$ cat config.mk
export PLATFORM = asap7
export DESIGN_NAME = shift_add_mul
export DESIGN_NICKNAME = d
export VERILOG_FILES = /design/src/rtl/calc_pkg.sv /design/src/rtl/shift_add_mul.sv
export SDC_FILE = /design/constraint.sdc
export NUM_CORES = 1
export LEC_CHECK = 0
export ABC_AREA = 1
export BUFFER_PORTS_ARGS = -buffer_cell BUFx2_ASAP7_75t_R
export CORE_MARGIN = 1
export CORE_UTILIZATION = 63
export CORNER = WC
export DETAILED_ROUTE_END_ITERATION = 8
export PLACE_DENSITY = 0.85
export SLEW_MARGIN = 10
export SYNTH_ARGS = -nofsm -noshare
export SYNTH_HDL_FRONTEND = slang
export SYNTH_SLANG_ARGS = --single-unit
$ cat constraint.sdc
# times in ps, capacitances in fF
create_clock -name clk -period 740 [get_ports clk]
set_input_delay 148 -clock clk [delete_from_list [all_inputs] [get_ports clk]]
set_output_delay 148 -clock clk [all_outputs]
set_load 2 [all_outputs]
$ cat src/rtl/calc_pkg.sv
// Shared calculator datapath definitions: operand width, multiplier FSM states,
// and the magnitude helper used by the iterative arithmetic blocks.
package calc_pkg;

  localparam int CALC_WIDTH = 16;

  typedef enum logic [1:0] {
    IDLE,
    CALC,
    DONE
  } mul_state_t;

  // Most negative value maps to 2^(CALC_WIDTH-1), which still fits unsigned.
  function automatic logic [CALC_WIDTH-1:0] abs_mag(input logic [CALC_WIDTH-1:0] v);
    return v[CALC_WIDTH-1] ? (-v) : v;
  endfunction

endpackage

$ cat src/rtl/shift_add_mul.sv
// Iterative signed shift-and-add multiplier, one product bit per clock.
// Fixed latency: mul_finish pulses WIDTH+1 cycles after the accepting edge; start_mul is ignored while busy.
module shift_add_mul
  import calc_pkg::*;
#(
  parameter int WIDTH = CALC_WIDTH
) (
  input  logic             clk,
  input  logic             reset,
  input  logic             start_mul,
  input  logic [WIDTH-1:0] mul_in1,
  input  logic [WIDTH-1:0] mul_in2,
  output logic [WIDTH-1:0] mul_out,
  output logic             mul_finish,
  output logic             mul_ovf,
  output logic             busy
);

  localparam int CNTW = $clog2(WIDTH) + 1;

  mul_state_t          r_state;
  mul_state_t          w_next_state;
  logic [WIDTH-1:0]    r_mcand;
  logic [WIDTH-1:0]    r_mplier;
  logic                r_neg;
  logic [2*WIDTH-1:0]  r_acc;
  logic [CNTW-1:0]     r_cnt;
  logic [WIDTH-1:0]    r_out;
  logic                r_ovf;
  logic                r_finish;
  logic                r_busy;

  logic                w_accept;
  logic                w_last_iter;
  logic [2*WIDTH-1:0]  w_addend;
  logic [2*WIDTH-1:0]  w_product;
  logic [WIDTH:0]      w_top;

  assign w_accept    = (r_state == IDLE) && start_mul;
  assign w_last_iter = (r_cnt == CNTW'(WIDTH - 1));
  assign w_addend    = {{WIDTH{1'b0}}, r_mcand} << r_cnt;
  assign w_product   = r_neg ? (-r_acc) : r_acc;
  // The product fits in WIDTH signed bits only if its upper half plus sign bit agree.
  assign w_top       = w_product[2*WIDTH-1:WIDTH-1];

  always_comb begin
    w_next_state = r_state;
    case (r_state)
      IDLE:    if (start_mul) w_next_state = CALC;
      CALC:    if (w_last_iter) w_next_state = DONE;
      DONE:    w_next_state = IDLE;
      default: w_next_state = IDLE;
    endcase
  end

  always_ff @(posedge clk) begin
    if (reset) begin
      r_state  <= IDLE;
      r_mcand  <= '0;
      r_mplier <= '0;
      r_neg    <= 1'b0;
      r_acc    <= '0;
      r_cnt    <= '0;
      r_out    <= '0;
      r_ovf    <= 1'b0;
      r_finish <= 1'b0;
      r_busy   <= 1'b0;
    end else begin
      r_state  <= w_next_state;
      r_finish <= 1'b0;
      r_busy   <= w_accept || (r_state != IDLE);
      case (r_state)
        IDLE: begin
          if (start_mul) begin
            r_mcand  <= abs_mag(mul_in1);
            r_mplier <= abs_mag(mul_in2);
            r_neg    <= mul_in1[WIDTH-1] ^ mul_in2[WIDTH-1];
            r_acc    <= '0;
            r_cnt    <= '0;
          end
        end
        CALC: begin
          if (r_mplier[0]) r_acc <= r_acc + w_addend;
          r_mplier <= r_mplier >> 1;
          r_cnt    <= r_cnt + CNTW'(1);
        end
        DONE: begin
          r_out    <= w_product[WIDTH-1:0];
          r_ovf    <= !((w_top == '0) || (w_top == '1));
          r_finish <= 1'b1;
        end
        default: ;
      endcase
    end
  end

  assign mul_out    = r_out;
  assign mul_ovf    = r_ovf;
  assign mul_finish = r_finish;
  assign busy       = r_busy;

endmodule
==> results.json <==
{
  "leakage_uw": 2.22,
  "cp_max_fo": 13,
  "slowest_stage": "DFFHQNx2",
  "rows": 58,
  "dr_total_vias": 11800,
  "n_fill_cell": 1283,
  "yosys_register_bits": 91,
  "gp_congestion": 0.622,
  "dr_wl_m3_um": 1690,
  "wl_m4_um": 307,
  "rrSetupSlack_ps": 13,
  "fin_skew_ps": 9.31,
  "r2r_cells": 17,
  "outcome": "complete, no violations",
  "irDropWorstVdd_mv": 1.08,
  "syn_area_um2": 160,
  "critPathArrivalTime_ps": 804,
  "io_pins": 54,
  "numPortBuffers": 53,
  "cts_max_level": 3,
  "cp-endpoint": "r_acc[23]",
  "utilization_pct": 67.4,
  "initial_utilization_pct": 64.5,
  "timing.final.crit_share_pct": 98.3,
  "seq_area_frac_synth_pct": 16.6,
  "ant_nets": 0,
  "syn-mean-instance-area_um2": 0.112,
  "clkTransAtPathRegs_ps": 54,
  "drtIter0Drc": 173,
  "ys_async_sr_fraction_pct": 0,
  "grt_usage_pct": 12.0,
  "seq_area_um2": 26.6,
  "power_density_nw_per_um2": 1890,
  "finalCriticalPeriod_ps": 727,
  "coreArea_um2": 249,
  "synthDistinctLibCells": 47,
  "grt_pass1_vias": 10700,
  "crit_top_cell": "AOI21x1",
  "wire_per_inst_um": 2.02,
  "syn_nets": 1468,
  "crit_start": "r_cnt[0]",
  "wl_um": 3210,
  "ys.flop_type": "DFFHQNx1",
  "numCtsBuffers": 9,
  "clock_path_buffers": 2,
  "nNetsFinal": 1506,
  "antenna_cells": 0,
  "required_ps": 816,
  "dieArea_um2": 322,
  "fmax_mhz": 1370,
  "netlist_instances": 1432,
  "multi_input_area_um2": 117,
  "dp_hpwl_um": 2640,
  "tightest_slew_ps": 226,
  "cp-end-kind": "flip-flop",
  "total_power_uw": 317,
  "grt_max_degree": 37,
  "viasPerCell": 7.44,
  "die_w_um": 18.0,
  "cts_root_buf": "BUFx4",
  "slew_viol_final": 0,
  "cap_violations": 0,
  "finalHoldViolCount": 0,
  "slowest_delay_ps": 114,
  "drive_gt1_share_pct": 28.7,
  "grt_pass1_wl_um": 5120,
  "worstReg2RegEnd": "r_acc[23]",
  "syn2layout_area_growth_pct": 4.48,
  "rsz0062_at_grt": "true",
  "clock_latency_ps": 103,
  "crit_chain": "BUFx12f -> BUFx2 -> NOR2x1 -> OAI21x1 -> AOI21x1 -> NAND2x2 -> AOI21x1 -> NAND2x1 -> AOI21x1 -> INVx1 -> OAI21x1 -> AOI21x1 -> NAND2x1 -> NAND2x1 -> AOI21x1 -> OAI21x1 -> AOI21x1",
  "setup_viol": 0,
  "hold_path.class": "input pin to flip-flop",
  "clock_sinks": 91,
  "drcViolationCount": 0,
  "die_y_um": 18.0,
  "cts_hold_buf": 0,
  "regToRegStartpoint": "r_cnt[0]",
  "drtPass1Iterations": 4,
  "cts_tree": "built",
  "cp-start-kind": "flip-flop",
  "overflow": 0,
  "route.layer.m2.wl_um": 1180,
  "ys_warn_count": 1,
  "slew_headroom_pct": 29.4,
  "crit_type": "flip-flop to flip-flop"
}
-- metrics by stage --
stage	setup WS (ps)	std cells	setup TNS [ps]	hold slack (ps)	area (µm²)
6_report	12.5	1591	0	74.8	167
5_1_grt	-13.2	1591	-42.2	69.9	167
4_1_cts	0.828	1571	0	75.1	165
3_5_place_dp	9.28	1555	0	95.4	163
3_3_place_gp	19.0	1555	0	91.5	163
2_1_floorplan	91.4	1432	0	95.2	160
-- worst min-delay path by stage --
stage,from,to,slack [ps],cells past startpoint
after floorplan,mul_ovf,mul_ovf,95,2
after global placement,r_cnt[3],r_cnt[3],92,1
final,mul_in2[14],r_mplier[15],75,3
after CTS,start_mul,busy,75,2
after global routing,start_mul,busy,70,2
after detailed placement,r_cnt[3],r_cnt[3],95,1
-- cell usage in the layout, fill, tap and decap left out, drive strengths merged --
cell type  count
OR4            3
DFFHQN        91
CKINVDC        4
AO221          1
MAJ            1
AND2          58
OA211         20
BUF          111
NOR3          23
OR2            7
NAND3         26
XNOR2          7
AO31           1
AO21         101
OA21          43
INV          217
OAI21        128
AND5           2
AND3          36
AOI21        158
AO32           3
NAND2        164
AND4           8
AOI22          3
FA             1
OR3            5
AOI211         1
XOR2          93
OAI22          1
NOR2         156
AO22           2
-- worst max-delay path, delay by kind of cell (launching register included) --
| family | cells | cell delay [ps] |
|---|---|---|
| and+or+nand+nor | 5 | 155 |
| buffers and inverters | 3 | 117 |
| DFF | 1 | 114 |
| AOI/OAI and AO/OA | 9 | 310 |
-- cells in the mapped netlist (2+ instances only) --
| cell type | instances | share of area, % |
|---|---|---|
| AO32x1 | 3 | 0.22 |
| XOR2x2 | 92 | 9.2 |
| DFFHQNx1 | 91 | 17 |
| OA211x2 | 20 | 1.5 |
| AOI21x1 | 158 | 11 |
| OA21x2 | 43 | 2.7 |
| NAND3x1 | 25 | 2.5 |
| XNOR2x2 | 6 | 0.60 |
| BUFx12f | 6 | 0.98 |
| OAI21x1 | 128 | 9.3 |
| BUFx2 | 53 | 2.4 |
| AND3x1 | 36 | 2.0 |
| AO22x1 | 2 | 0.16 |
| BUFx3 | 3 | 0.16 |
| OR2x2 | 7 | 0.38 |
| AO21x1 | 101 | 5.5 |
| OR4x1 | 3 | 0.19 |
| NOR2x2 | 27 | 2.5 |
| BUFx6f | 5 | 0.45 |
| AND4x1 | 8 | 0.51 |
| AND5x1 | 2 | 0.15 |
| BUFx5 | 2 | 0.15 |
| NOR3x1 | 23 | 2.3 |
| INVx1 | 201 | 5.5 |
| AND2x2 | 58 | 3.2 |
| INVx2 | 10 | 0.36 |
| BUFx4f | 3 | 0.22 |
| NAND2x2 | 19 | 1.7 |
| NOR2x1 | 129 | 7.0 |
| NAND2x1 | 145 | 7.9 |
| AOI22x1 | 3 | 0.27 |
| OR3x1 | 5 | 0.27 |
-- layer usage --
layer,track usage (%),vias up,part of all wire (%)
M1,-,4696,-
M2,28.1,6424,37
M3,26.2,664,53
M4,2.05,50,9.6
M5,1.28,2,1.2
M6,0,2,0
M7,0,-,0.031
-- cell type report --
class,instances,share of cell area [%]
flip-flops and latches,91,15.9
multi-input cells,1052,69.9
inverters,214,5.89
clock inverters,7,1.00
repair buffers,102,4.80
well taps,116,2.02
clock buffers,9,0.548
-- logic make-up after synthesis --
family                   synth area share [%]
XOR/XNOR                                 10.0
AO/OA/AOI/OAI                            31.6
flip-flops                               16.6
adder cells (fa/ha/maj)                 0.209
AND/OR/NAND/NOR                          30.8
buffers and inverters                    10.8
-- flip-flops by register name (all words and copies together), names as in the netlist --
register / count
busy: 1
mul_finish: 1
mul_out: 16
mul_ovf: 1
r_acc: 32
r_cnt: 5
r_mcand: 16
r_mplier: 16
r_neg: 1
r_state: 2
-- power by group --
part           switching [µW]  internal, µW  total [µW]
Clock                    51.2          24.7        75.9
Combinational            64.6          48.0         114
Sequential               5.28           121         127
-- repair_timing --
| item | CTS | global route |
|---|---|---|
| endpoints found under the hold margin | 0 | 0 |
| resized for setup | 0 | 16 |
| setup buffers | 0 | 20 |
| endpoints found under the setup margin | 0 | 17 |
(Power assumes the default switching activity.)
